**config.mk**
```make
export PLATFORM = ihp-sg13g2
export DESIGN_NAME = vga_pattern_gen
export DESIGN_NICKNAME = d
export VERILOG_FILES = /design/src/rtl/vga_pattern_gen.sv
export SDC_FILE = /design/constraint.sdc
export NUM_CORES = 1
export LEC_CHECK = 0
export BUFFER_PORTS_ARGS = -buffer_cell sg13g2_buf_2
export CAP_MARGIN = 20
export CORE_ASPECT_RATIO = 1.2
export CORE_MARGIN = 22
export CORE_UTILIZATION = 60
export CTS_BUF_LIST = sg13g2_buf_4
export DETAILED_ROUTE_END_ITERATION = 6
export GPL_TIMING_DRIVEN = 0
export PLACE_DENSITY_LB_ADDON = 0.08
export SYNTH_ARGS = -nofsm -noshare
export SYNTH_HDL_FRONTEND = slang
export SYNTH_SLANG_ARGS = --single-unit
```
**constraint.sdc**
```tcl
create_clock -name clk -period 2.4 [get_ports clk]
set_clock_uncertainty 0.2 [all_clocks]
set_input_delay 0.6 -clock clk [delete_from_list [all_inputs] [get_ports clk]]
set_output_delay 0.6 -clock clk [all_outputs]
set_load 0.02 [all_outputs]
```
**src/rtl/vga_pattern_gen.sv**
```systemverilog
// VGA test-pattern generator: pixel divider, sync timing and four frame-latched patterns.
// Optional macro VGA_PATTERN_BORDER_EN forces a one-pixel all-ones border around the visible area.
module vga_pattern_gen #(
    parameter int unsigned H_DISPLAY = 640,
    parameter int unsigned H_FP      = 16,
    parameter int unsigned H_SYNC    = 96,
    parameter int unsigned H_BP      = 48,
    parameter int unsigned V_DISPLAY = 480,
    parameter int unsigned V_FP      = 10,
    parameter int unsigned V_SYNC    = 2,
    parameter int unsigned V_BP      = 33,
    parameter int unsigned CLK_DIV   = 4,
    parameter int unsigned CNT_W     = 11,
    parameter int unsigned RGB_W     = 12,
    parameter int unsigned CHK_LOG2  = 5
) (
    input  logic             clk,
    input  logic             reset_n,
    input  logic [RGB_W-1:0] sw,
    input  logic [1:0]       mode,
    output logic             hsync,
    output logic             vsync,
    output logic             video_on,
    output logic [CNT_W-1:0] pixel_x,
    output logic [CNT_W-1:0] pixel_y,
    output logic             frame_start,
    output logic [RGB_W-1:0] rgb
);

    localparam int unsigned H_TOTAL      = H_DISPLAY + H_FP + H_SYNC + H_BP;
    localparam int unsigned V_TOTAL      = V_DISPLAY + V_FP + V_SYNC + V_BP;
    localparam int unsigned H_SYNC_START = H_DISPLAY + H_FP;
    localparam int unsigned H_SYNC_END   = H_DISPLAY + H_FP + H_SYNC;
    localparam int unsigned V_SYNC_START = V_DISPLAY + V_FP;
    localparam int unsigned V_SYNC_END   = V_DISPLAY + V_FP + V_SYNC;
    localparam int unsigned DIV_W        = (CLK_DIV > 1) ? $clog2(CLK_DIV) : 1;
    localparam int unsigned THIRD        = RGB_W / 3;
    localparam int unsigned BAR_W        = H_DISPLAY / 8;

    logic [DIV_W-1:0] div_cnt;
    logic [CNT_W-1:0] h_cnt;
    logic [CNT_W-1:0] v_cnt;
    logic [RGB_W-1:0] sw_q;
    logic [1:0]       mode_q;
    logic             wrap_pend;
    logic             out_en;
    logic             p_tick;
    logic             h_end;
    logic             v_end;
    logic             frame_end;

    assign p_tick    = (div_cnt == DIV_W'(CLK_DIV - 1));
    assign h_end     = (h_cnt == CNT_W'(H_TOTAL - 1));
    assign v_end     = (v_cnt == CNT_W'(V_TOTAL - 1));
    assign frame_end = p_tick && h_end && v_end;

    // Pixel divider, raster counters and frame-boundary input latch.
    // out_en holds the outputs at reset values for the first edge after reset release.
    always_ff @(posedge clk or negedge reset_n) begin
        if (!reset_n) begin
            div_cnt   <= '0;
            h_cnt     <= '0;
            v_cnt     <= '0;
            sw_q      <= '0;
            mode_q    <= '0;
            wrap_pend <= 1'b0;
            out_en    <= 1'b0;
        end else begin
            div_cnt <= p_tick ? '0 : div_cnt + DIV_W'(1);
            if (p_tick) begin
                h_cnt <= h_end ? '0 : h_cnt + CNT_W'(1);
                if (h_end) begin
                    v_cnt <= v_end ? '0 : v_cnt + CNT_W'(1);
                end
            end
            if (frame_end) begin
                sw_q   <= sw;
                mode_q <= mode;
            end
            wrap_pend <= frame_end;
            out_en    <= 1'b1;
        end
    end

    logic             hsync_c;
    logic             vsync_c;
    logic             video_c;
    logic [2:0]       bar_idx;
    logic [RGB_W-1:0] pat;
    logic [RGB_W-1:0] rgb_c;

    // Sync/visible decode and pattern colour of the current counters.
    always_comb begin
        hsync_c = !((h_cnt >= CNT_W'(H_SYNC_START)) && (h_cnt < CNT_W'(H_SYNC_END)));
        vsync_c = !((v_cnt >= CNT_W'(V_SYNC_START)) && (v_cnt < CNT_W'(V_SYNC_END)));
        video_c = (h_cnt < CNT_W'(H_DISPLAY)) && (v_cnt < CNT_W'(V_DISPLAY));

        bar_idx = '0;
        for (int unsigned k = 1; k < 8; k++) begin
            if (h_cnt >= CNT_W'(k * BAR_W)) begin
                bar_idx = 3'(k);
            end
        end

        case (mode_q)
            2'd0:    pat = sw_q;
            2'd1:    pat = {{THIRD{bar_idx[2]}}, {THIRD{bar_idx[1]}}, {THIRD{bar_idx[0]}}};
            2'd2:    pat = (h_cnt[CHK_LOG2] ^ v_cnt[CHK_LOG2]) ? ~sw_q : sw_q;
            default: pat = ((h_cnt[CHK_LOG2-1:0] == '0) || (v_cnt[CHK_LOG2-1:0] == '0)) ? '1 : '0;
        endcase

`ifdef VGA_PATTERN_BORDER_EN
        if ((h_cnt == '0) || (h_cnt == CNT_W'(H_DISPLAY - 1)) ||
            (v_cnt == '0) || (v_cnt == CNT_W'(V_DISPLAY - 1))) begin
            pat = '1;
        end
`endif

        rgb_c = video_c ? pat : '0;
    end

    // Output registers, updated every clk one cycle behind the counters.
    always_ff @(posedge clk or negedge reset_n) begin
        if (!reset_n) begin
            hsync       <= 1'b1;
            vsync       <= 1'b1;
            video_on    <= 1'b0;
            pixel_x     <= '0;
            pixel_y     <= '0;
            frame_start <= 1'b0;
            rgb         <= '0;
        end else if (out_en) begin
            hsync       <= hsync_c;
            vsync       <= vsync_c;
            video_on    <= video_c;
            pixel_x     <= h_cnt;
            pixel_y     <= v_cnt;
            frame_start <= wrap_pend;
            rgb         <= rgb_c;
        end
    end

endmodule

```
* Yosys cells after proc, flatten, opt, wreduce, memory -nomap -nowiden
Index checks and enable logic that the tools add are counted. Widths: inputs -> output; s select.
Word-level totals: register bits after elaboration 78, input port bits 16, output and inout bits 38, word-level logic and storage cells 63
Operators by class: add/sub/neg operators 3, $lt $le $gt $ge 13, eq/ne operators 5, multiplexer cells 14, bitwise gates (word level) 2, reductions and logical operators 12
Operators with widths (count):
- $ge 11x9->1 const B | 4
- $mux 12 | 3
- $pmux 12 s3 | 1
- $add 11x1->11 const B | 2
- $eq 11x10->1 const B | 2
- $ge 11x10->1 const B | 2
- $ge 11x8->1 const B | 2
- $lt 11x10->1 const B | 2
- $lt 11x9->1 const B | 2
- $mux 11 | 2
- $mux 3 | 6
- $not 12->12 | 1
- $ge 11x7->1 const B | 1
- $logic_not 5->1 | 2
- $logic_and 1x1->1 | 5
- $eq 2x2->1 const B | 2
- $add 2x1->2 const B | 1
- $eq 2x1->1 const B | 1
- $logic_not 1->1 | 2
- $logic_not 2->1 | 1
- $mux 2 | 1
- $reduce_and 2->1 | 1
- $logic_or 1x1->1 | 1
- $mux 1 | 1
- $xor 1x1->1 | 1

* Longest topological paths before layout
Gate-level depths: netlist (run 1).
word-level depth 10, gate-level depth with buffers 9, depth with buffers taken out 5

* Worst setup path after synthesis (run 1)
Ideal clock, no wire load.
path kind register to register, from reg div_cnt[0], to reg sw_q[0], library setup time 122 ps, arrival time 1271 ps, required time 2078 ps, slack 808 ps, cell stages (with the launch flop) 10, path buffers 4, clock period less this slack 1592 ps, cells stage by stage dfrbpq_1 and4_2 and4_1 buf_4 and2_1 buf_8 and2_2 buf_8 buf_16 mux2_1
Between the ends: cells in the longest elaborated chain, start to end 3
Ends and longest elaborated chain:
- start, declared | line 40 | logic [DIV_W-1:0] div_cnt;
- start signal, assigned | line 69 | div_cnt <= p_tick ? '0 : div_cnt + DIV_W'(1);
- $eq 2x2->1 | line 52 | assign p_tick = (div_cnt == DIV_W'(CLK_DIV - 1));
- $logic_and 1x1->1 (2 in series) | line 55 | assign frame_end = p_tick && h_end && v_end;
- named net frame_end | line 50 | logic frame_end;
- end signal, assigned | line 77 | sw_q <= sw;
- end, declared | line 43 | logic [RGB_W-1:0] sw_q;
The timed path passes the listed nets, and every way through them passes these cells. A chain may end at the register's enable or synchronous reset.

* Worst setup path in the final report (run 1)
from reg div_cnt[0], to reg sw_q[7]
The elaborated chain is that of the path after synthesis.

==> results of run 1 <==
-- metrics by stage --
stage	util [%]	instances	worst slack [ns]	hold WS, ns	cell area [um2]
2_1_floorplan	-	301	0.808	0.0694	6440
3_3_place_gp	67.2	354	0.414	0.0825	6930
3_5_place_dp	69.0	380	0.225	0.0828	7110
4_1_cts	71.5	399	0.213	0.0961	7370
5_1_grt	71.5	399	0.126	0.111	7370
6_report	71.5	399	0.227	0.0932	7370
-- layer usage --
| metal | track usage, % | share of wire [%] | up-vias |
|---|---|---|---|
| Metal3 | 10.6 | 43 | 51 |
| Metal2 | 20.2 | 55 | 1134 |
| Metal5 | 0 | 0.037 | - |
| Metal1 | - | - | 1303 |
| Metal4 | 0 | 1.7 | 2 |
-- cells in the mapped netlist, types with 3 or more instances --
cell type and instances:
dfrbpq_1 78, mux2_1 35, xnor2_1 24, nor2_1 20, nand2_1 17, o21ai_1 13, a22oi_1 12, inv_1 11
buf_1 10, nand2b_1 10, nand4_1 9, xor2_1 9, a21oi_1 6, nor3_1 6, nor4_1 5, a21o_1 4
nand3_1 4, and2_1 3, and4_1 3, buf_8 3, nor2b_1 3
-- worst max-delay path: cells and delay by family (launching register included) --
kind / cells / cell delay, ns
simple gates: 4 / 0.67
buf+inv: 6 / 0.75
flops: 1 / 0.23
mux: 1 / 0.22
-- cells by family after synthesis --
group | after synthesis
simple gates | 90
flops | 78
mux | 37
compound gates | 36
xor+xnor | 33
buf+inv | 26
other cells | 1
-- registers in the layout, summed over array words and instances (netlist names) --
name and count:
out_en 1, v_cnt 11, sw_q 12, pixel_x 11, vsync 1, hsync 1, h_cnt 11, video_on 1
mode_q 2, frame_start 1, wrap_pend 1, pixel_y 11, div_cnt 2, rgb 12
-- worst paths after layout --
| kind | depth (start not counted) | to | startpoint | slack (ns) |
|---|---|---|---|---|
| max | 11 | sw_q[7] | div_cnt[0] | 0.23 |
| min | 2 | video_on | video_on | 0.09 |
| max reg2reg | 11 | sw_q[7] | div_cnt[0] | 0.23 |
| min reg2reg | 2 | video_on | video_on | 0.09 |
| max in group asynchronous | 4 | pixel_x[3] | reset_n | 1.02 |
| min in group asynchronous | 3 | sw_q[4] | reset_n | 0.62 |
-- cells in the final DEF (no fill, tap or decap), drive strengths merged, types with 10 or more instances in the layout --
cell type  count
o21ai         13
a22oi         12
nand2         17
nor2          20
inv           13
dfrbpq        78
nand2b        10
mux2          37
buf          111
xnor2         24
-- power by group through the flow --
stage	clock (mW)	combinational (mW)	sequential, mW
4_1_cts	0.542	0.0594	1.75
2_1_floorplan	0	0.0177	1.77
3_3_place_gp	0	0.0508	1.77
5_1_grt	0.592	0.0635	1.74
6_report	0.529	0.0584	1.75
3_5_place_dp	0	0.0591	1.77
-- layout make-up --
type / instances / area, um2 / share of cell area, %
sequential: 78 / 3820 / 51.8
inverter: 11 / 59.9 / 0.812
multi-input combinational: 196 / 2350 / 31.9
clock inverter: 2 / 10.9 / 0.148
buffer: 15 / 203 / 2.76
timing repair buffer: 79 / 670 / 9.08
clock buffer: 17 / 247 / 3.35
tie: 1 / 7.26 / 0.0984
==> results.toml, run 1 <==
[power]
internal_power_mw = 2.03
leakage_nw = 226
swShare_pct = 13.1
ir_drop_mv = 3.33
p_comb_share_pct = 2.5
clkPwrFrac_pct = 22.7
seqPwrFrac_pct = 74.8
power.density_nw_per_um2 = 317
power_mw = 2.33
power.net_switching_uw = 306

[detailed_routing]
dr.first_iter.drc_count = 167
wl_metal3_um = 4680
first_pass_iters = 4
ant_nets = 0
wl_um = 10900
wl_per_cell_um = 27.4
num_vias = 2490
vias_per_cell = 6.24
drcViolationCount = 0
routed-wl-metal4_um = 186
wl_metal2_um = 6070

[timing]
finalCritPeriodShare_pct = 90.5
fin_tns_setup_ns = 0
fin_crit_ns = 2.17
finalSetupViolCount = 0
fmax_mhz = 460
slew_headroom_pct = 88.0
slew_viol_final = 0
max_slew.worst_pin.slew_ns = 0.301
hold_viol_final = 0
rsz0062_at_grt = "false"
drv_fanout = 1

[clock_tree]
cts_tree = "done"
root_buffer = "buf_4"
clk_pin_slew_ns = 0.04
cts_sinks = 78
cts_resized = 0
hold_buffers = 0
clockBufferDepth = 2
clkLatencyLatePin_ns = 0.28
htree_levels = 4
cts_made_buffers = 17
cts_setup_buffers = 0

[floorplan]
chipHeight_um = 158
start_util_pct = 62.5
tap_cells = 0
rows = 29
die_area_um2 = 21800
core_area_um2 = 10300
io_pins = 54
dieWidth_um = 139

[grt]
grt_first_pass_wirelength_um = 17500
grtUsageTotal_pct = 7.34
grt_pass1_vias = 2632
antenna_found_initial = 0
grt_max_degree = 17
grt_overflow = 0

[yosys]
yosys.area_share.simple_pct = 12.9
synth_cell_type_count = 33
synth_compound_area_share_pct = 5.71
synthFlopType = "dfrbpq_1"
syn_area_um2 = 6440
yosysWarnings = 1
synth_comb_area_leader = "simple AND/OR/NAND/NOR gates"
ys_seq_area_share_pct = 59.3
netlist_instances = 301
syn_nets = 317
syn_avg_cell_area_um2 = 21.4
synthTopCellsByArea = "dfrbpq_1 59%, mux2_1 9.9%, xnor2_1 5.4%, nor2_1 2.3%, xor2_1 2.0%"
synth-seq-cells = 78
muxShareOfSynthArea_pct = 10.5
synth_top_cell_by_area = "dfrbpq_1"
synthXorXnorAreaFrac_pct = 7.43
synth_top_area_share_pct = 59.3

[worst_setup_path]
end_kind = "flop"
required_ns = 2.36
startpoint_type = "flop"
path_class = "reg -> reg"
cpPeakStageDelay_ns = 0.24
crit_arrival_ns = 2.14
cp_cell_sequence = "and4_2 -> and4_1 -> buf_4 -> buf_1 -> and2_1 -> buf_8 -> and2_2 -> buf_8 -> buf_16 -> buf_1 -> mux2_1"
cp_slowest_cell = "and4_2"
worstPathMaxFanout = 8

[job]
drv_cap = 0

[cells_and_area]
n_fill_cell = 475
area_growth_pct = 14.4
nets = 415
antennaDiodeCount = 0
drive_gt1_share_pct = 20.1

[status]
violations = "fanout limit"
status = "finished, violations left"

[placed_design]
dp_hpwl_um = 8410
place_congestion = 0.511
port_buffers = 53

[worst_hold_path]
hold_path.class = "reg -> reg"
No activity file was read; power rests on OpenSTA's default activity.
==> run 2, diff against run 1 <==
- ABC_AREA: not set -> 1
- SLEW_MARGIN: not set -> 15
==> run 2 against run 1 <==
The flow still finishes with violations (fanout limit). Non-clock buffer count decreased by 6. Die area increased by 1.1%. Combinational power increased by 93%. Total power rose by 3.2%. Clock power rose by 2%. Worst hold slack worse by 0.013 ns. Design area grew 1.1%. Setup slack better by 0.16 ns. Area after synthesis increased by 1.5%. Register-to-register slack better by 0.16 ns. Highest routed layer is now Metal4.
==> results.toml, run 2 <==
[status]
status = "finished, violations left"
violations = "fanout limit"

[worst_setup_path]
end_kind = "flop"
crit_arrival_ns = 1.97
required_ns = 2.36
path_class = "reg -> reg"
startpoint_type = "flop"
worstPathMaxFanout = 8

[timing]
drv_fanout = 1
fmax_mhz = 498
max_slew.worst_pin.slew_ns = 0.330
finalSetupViolCount = 0
slew_headroom_pct = 86.8
slew_viol_final = 0
rsz0062_at_grt = "false"
hold_ws_ns = 0.0801
fin_tns_setup_ns = 0
finalCritPeriodShare_pct = 83.7
fin_crit_ns = 2.01
hold_viol_final = 0

[power]
swShare_pct = 15.0
power.net_switching_uw = 361
power_mw = 2.41
seqPwrFrac_pct = 72.9
power.density_nw_per_um2 = 323
internal_power_mw = 2.05
clkPwrFrac_pct = 22.4
p_comb_share_pct = 4.7
leakage_nw = 243
ir_drop_mv = 3.37

[cells_and_area]
area_growth_pct = 13.9
antennaDiodeCount = 0
final_core_util_pct = 69.2
stdcell_count = 485
final_common_cell = "dfrbpq_1"
nets = 501
n_fill_cell = 527
layout_common_cells = "78 x dfrbpq_1, 55 x nand2_1, 54 x buf_2, 45 x inv_1, 40 x a21oi_1"
top_regs = "rgb (12), sw_q (12)"
drive_gt1_share_pct = 16.7

[floorplan]
dieWidth_um = 139
io_pins = 54
die_area_um2 = 22100
rows = 30
core_area_um2 = 10800
tap_cells = 0
chipHeight_um = 158
start_util_pct = 60.7

[yosys]
synth_cell_type_count = 25
synthTopCellsByCount = "78 x dfrbpq_1, 55 x nand2_1, 43 x inv_1"
synth-seq-cells = 78
syn_avg_cell_area_um2 = 16.8
synth_top_area_share_pct = 58.4
syn_nets = 405
yosysWarnings = 1
yosysMostFrequentCell = "dfrbpq_1"
ys_seq_area_share_pct = 58.4
synthFlopType = "dfrbpq_1"
syn_area_um2 = 6540
synth_top_cell_by_area = "dfrbpq_1"
netlist_instances = 389
synthTopCellsByArea = "dfrbpq_1 58%, nand2_1 6.1%, a21oi_1 5.5%, nor2_1 4.2%, o21ai_1 4.2%"

[detailed_routing]
ant_nets = 0
vias_per_cell = 6.10
wl_um = 12200
wl_per_cell_um = 25.1
dr.first_iter.drc_count = 167
first_pass_iters = 4
drcViolationCount = 0
num_vias = 2960

[clock_tree]
cts_setup_buffers = 0
cts_made_buffers = 17
cts_tree = "done"
root_buffer = "buf_4"
clk_pin_slew_ns = 0.04
clockBufferDepth = 2
hold_buffers = 0
cts_sinks = 78
htree_levels = 4
cts_resized = 0
clkLatencyLatePin_ns = 0.28

[job]
drv_cap = 0

[grt]
grtUsageTotal_pct = 7.86
antenna_found_initial = 0
grt_overflow = 0
grt_max_degree = 17
grt_first_pass_wirelength_um = 19200
grt_pass1_vias = 3061

[placed_design]
port_buffers = 53
dp_cells = 466
dp_hpwl_um = 9600
place_congestion = 0.510

[worst_hold_path]
hold_path.class = "reg -> reg"
run 2: cell count changes after synthesis, sizes merged, moves of 14 or more:
cell	previous run	this run
mux2	37	10
nand2	17	58
xnor2	24	10
nand3	4	19
o21ai	13	30
nor2	20	40
inv	11	45
a21oi	6	40
run 2: cells by family (layout without fill, tap and decap cells):
group	after synthesis	after routing	synth area share, %
DFF	78	78	58.4
other	1	1	0.111
AOI/OAI and AO/OA	79	79	11.5
and+or+nand+nor	154	154	19.5
buffers and inverters	56	152	5.30
xor gates and xnor gates	11	11	2.44
muxes	10	10	2.77
run 2: final cells by class:
| type | instances | area, um2 | area share (%) |
|---|---|---|---|
| Timing Repair Buffer | 77 | 655 | 8.79 |
| Clock inverter | 2 | 10.9 | 0.146 |
| Inverter | 45 | 249 | 3.33 |
| Multi-Input combinational cell | 254 | 2370 | 31.8 |
| Tie cell | 1 | 7.26 | 0.0973 |
| Sequential cell | 78 | 3820 | 51.3 |
| Clock buffer | 17 | 247 | 3.31 |
| Buffer | 11 | 98.0 | 1.31 |
run 2: metrics by stage:
stage	setup WS [ns]	cell area, um2
global route	0.261	7460
detailed placement	0.396	7200
floorplan	0.890	6540
CTS	0.388	7460
finish	0.391	7460
global placement	0.411	7020
run 2: worst max-delay path, stage by stage, from the launching register on:
cell      delay (ns)
dfrbpq_1        0.23
inv_2           0.09
nand2_1         0.10
nor4_1          0.28
nand2_2         0.19
nor3_2          0.28
buf_8           0.16
buf_1           0.17
mux2_1          0.20
run 2: routing by layer:
metal	wire, um	vias up	global-route usage, %
Metal3	5150	66	11.4
Metal1	-	1546	-
Metal4	495	0	0
Metal5	0	-	0
Metal2	6530	1348	21.5
run 2: worst paths after layout:
path	start	cells after the start	to	slack, ns
worst max-delay path	h_cnt[6]	8	sw_q[3]	0.39
worst min-delay path	div_cnt[0]	1	div_cnt[0]	0.08
worst max register to register	h_cnt[6]	8	sw_q[3]	0.39
worst min register to register	div_cnt[0]	1	div_cnt[0]	0.08
max in group asynchronous	reset_n	4	div_cnt[0]	0.99
min in group asynchronous	reset_n	2	v_cnt[0]	0.44
run 2: power groups by stage:
stage	Clock, mW	Sequential (mW)	Combinational (mW)
after floorplan	0	1.80	0.0260
after global placement	0	1.78	0.105
after detailed placement	0	1.78	0.115
after CTS	0.551	1.76	0.116
after global routing	0.590	1.76	0.124
final	0.540	1.76	0.113
==> run 3, diff against run 2 <==
- CORE_UTILIZATION: 60 -> 58
- clock period: 2.4 -> 1.9 ns (I/O delays scaled with it)
==> run 3 against run 2 <==
The run still ends with fanout limit unresolved. Global-route usage decreased by 0.090 points. First-iteration DRC count increased by 5.4%. Via count is 0.27% lower. Maximum frequency grew 14%. Die area increased by 2.4%. Worst hold slack improved by 0.0076 ns. Design area up 0.29%. Clock-buffer cell count is the same. Flip-flop and latch count is the same.
==> results.toml, run 3 (synthesized netlist as in run 2, its figures left out) <==
[clock_tree]
root_buffer = "buf_4"
clockBufferDepth = 2
clk_pin_slew_ns = 0.04
cts_tree = "done"
cts_sinks = 78
htree_levels = 4
cts_made_buffers = 17
clkLatencyLatePin_ns = 0.29

[worst_setup_path]
startpoint_type = "flop"
reg2reg_to = "sw_q[3]"
ff2ff_path_depth = 9
worstPathMaxFanout = 8
crit_arrival_ns = 1.74
crit_buf_inv = 2
crit_family = "simple AND/OR/NAND/NOR gates"
path_class = "reg -> reg"
cp_cell_sequence = "nand2_1 -> nor3_2 -> nand2_2 -> nor2_2 -> nand2_2 -> nor3_2 -> buf_8 -> buf_2 -> mux2_1"
end_kind = "flop"
cpPeakStageDelay_ns = 0.25
cp_slowest_cell = "dfrbpq_1"
required_ns = 1.88
r2r_start = "h_cnt[0]"
r2r_setup_slack_ns = 0.14

[grt]
grt_max_degree = 17
grt_pass1_vias = 3060
grt_first_pass_wirelength_um = 19500
grtUsageTotal_pct = 7.77
antenna_found_initial = 0
grt_overflow = 0

[status]
violations = "fanout limit"
status = "finished, violations left"

[floorplan]
dieWidth_um = 141
tap_cells = 0
chipHeight_um = 160
start_util_pct = 59.8
core_area_um2 = 10900
die_area_um2 = 22600
io_pins = 54
rows = 30

[worst_hold_path]
hold_path.class = "reg -> reg"
holdPathEnd = "h_cnt[2]"
min_delay_path_depth = 2
min_from = "h_cnt[2]"

[cells_and_area]
final_common_cell = "dfrbpq_1"
n_fill_cell = 539
drive_gt1_share_pct = 17.3
top_regs = "rgb (12), sw_q (12)"
layout_common_cells = "78 x dfrbpq_1, 56 x buf_2, 55 x nand2_1, 45 x inv_1, 40 x a21oi_1"
antennaDiodeCount = 0
area_growth_pct = 14.3
regArea_um2 = 3820
stdcell_count = 486
nets = 502
multi_input_area_um2 = 2380

[job]
drv_cap = 0

[power]
leakage_nw = 257
power.density_nw_per_um2 = 408
ir_drop_mv = 4.32

[placed_design]
dp_hpwl_um = 9510
dp_cells = 466
port_buffers = 53
place_congestion = 0.498

[timing]
fmax_mhz = 568
slew_viol_final = 0
finalCritPeriodShare_pct = 92.7
hold_ws_ns = 0.0877
finalSetupViolCount = 0
slew_headroom_pct = 86.3
max_slew.worst_pin.slew_ns = 0.344
drv_fanout = 1
rsz0062_at_grt = "false"
hold_viol_final = 0
fin_crit_ns = 1.76

[detailed_routing]
dr.first_iter.drc_count = 176
ant_nets = 0
wl_per_cell_um = 25.1
vias_per_cell = 6.07
first_pass_iters = 4
drcViolationCount = 0
wl_um = 12200
num_vias = 2952
run 3: worst register-to-register path, stage by stage (launching register included):
cell and delay, ns:
dfrbpq_1 0.25, nand2_1 0.10, nor3_2 0.14, nand2_2 0.12, nor2_2 0.11, nand2_2 0.12, nor3_2 0.18, buf_8 0.13
buf_2 0.12, mux2_1 0.18
run 3: routing by layer:
layer / vias to the layer above / share of wire (%) / wire length (um) / track usage (%)
Metal1: 1543 / - / - / -
Metal2: 1343 / 54 / 6570 / 19.9
Metal3: 66 / 44 / 5340 / 12.0
Metal4: 0 / 2.4 / 292 / 0.0613
Metal5: - / 0 / 0 / 0
run 3: worst max-delay path by stage:
stage | cells past startpoint | from | slack (ns) | end
after floorplan | 8 | h_cnt[0] | 0.39 | sw_q[1]
after global placement | 1 | reset_n | 0.04 | div_cnt[1]
after detailed placement | 8 | h_cnt[6] | -0.07 | sw_q[3]
after CTS | 8 | h_cnt[6] | 0.03 | sw_q[3]
after global routing | 10 | h_cnt[0] | 0.02 | v_cnt[6]
final | 9 | h_cnt[0] | 0.14 | sw_q[3]
run 3: power by group:
part | internal (mW) | switching [mW] | total, mW
clock | 0.328 | 0.360 | 0.689
sequential | 2.21 | 0.0128 | 2.22
combinational | 0.0520 | 0.0911 | 0.143
run 3: timing repair:
action                                  CTS  global route
resized for setup                         0             3
hold buffers                              0             0
endpoints found under the setup margin   10            12
pin swaps                                 1             1
gates cloned                              0             0
setup buffers                             1             0
run 3: final cells by class:
cell class | instances | area share, %
clock buffer | 17 | 3.30
multi-input combinational | 254 | 31.8
sequential | 78 | 51.1
tie | 1 | 0.0971
clock inverter | 2 | 0.146
timing repair buffer | 78 | 8.91
buffer | 11 | 1.31
inverter | 45 | 3.32
run 3: through the flow:
stage	util, %	setup slack (ns)	total power [mW]	TNS [ns]	area (um2)
floorplan	-	0.390	2.30	0	6540
global placement	64.2	0.0363	2.38	0	7020
detailed placement	65.8	-0.0699	2.39	-0.179	7200
CTS	68.2	0.0267	3.07	0	7460
global route	68.3	0.0163	3.13	0	7480
finish	68.3	0.139	3.05	0	7480
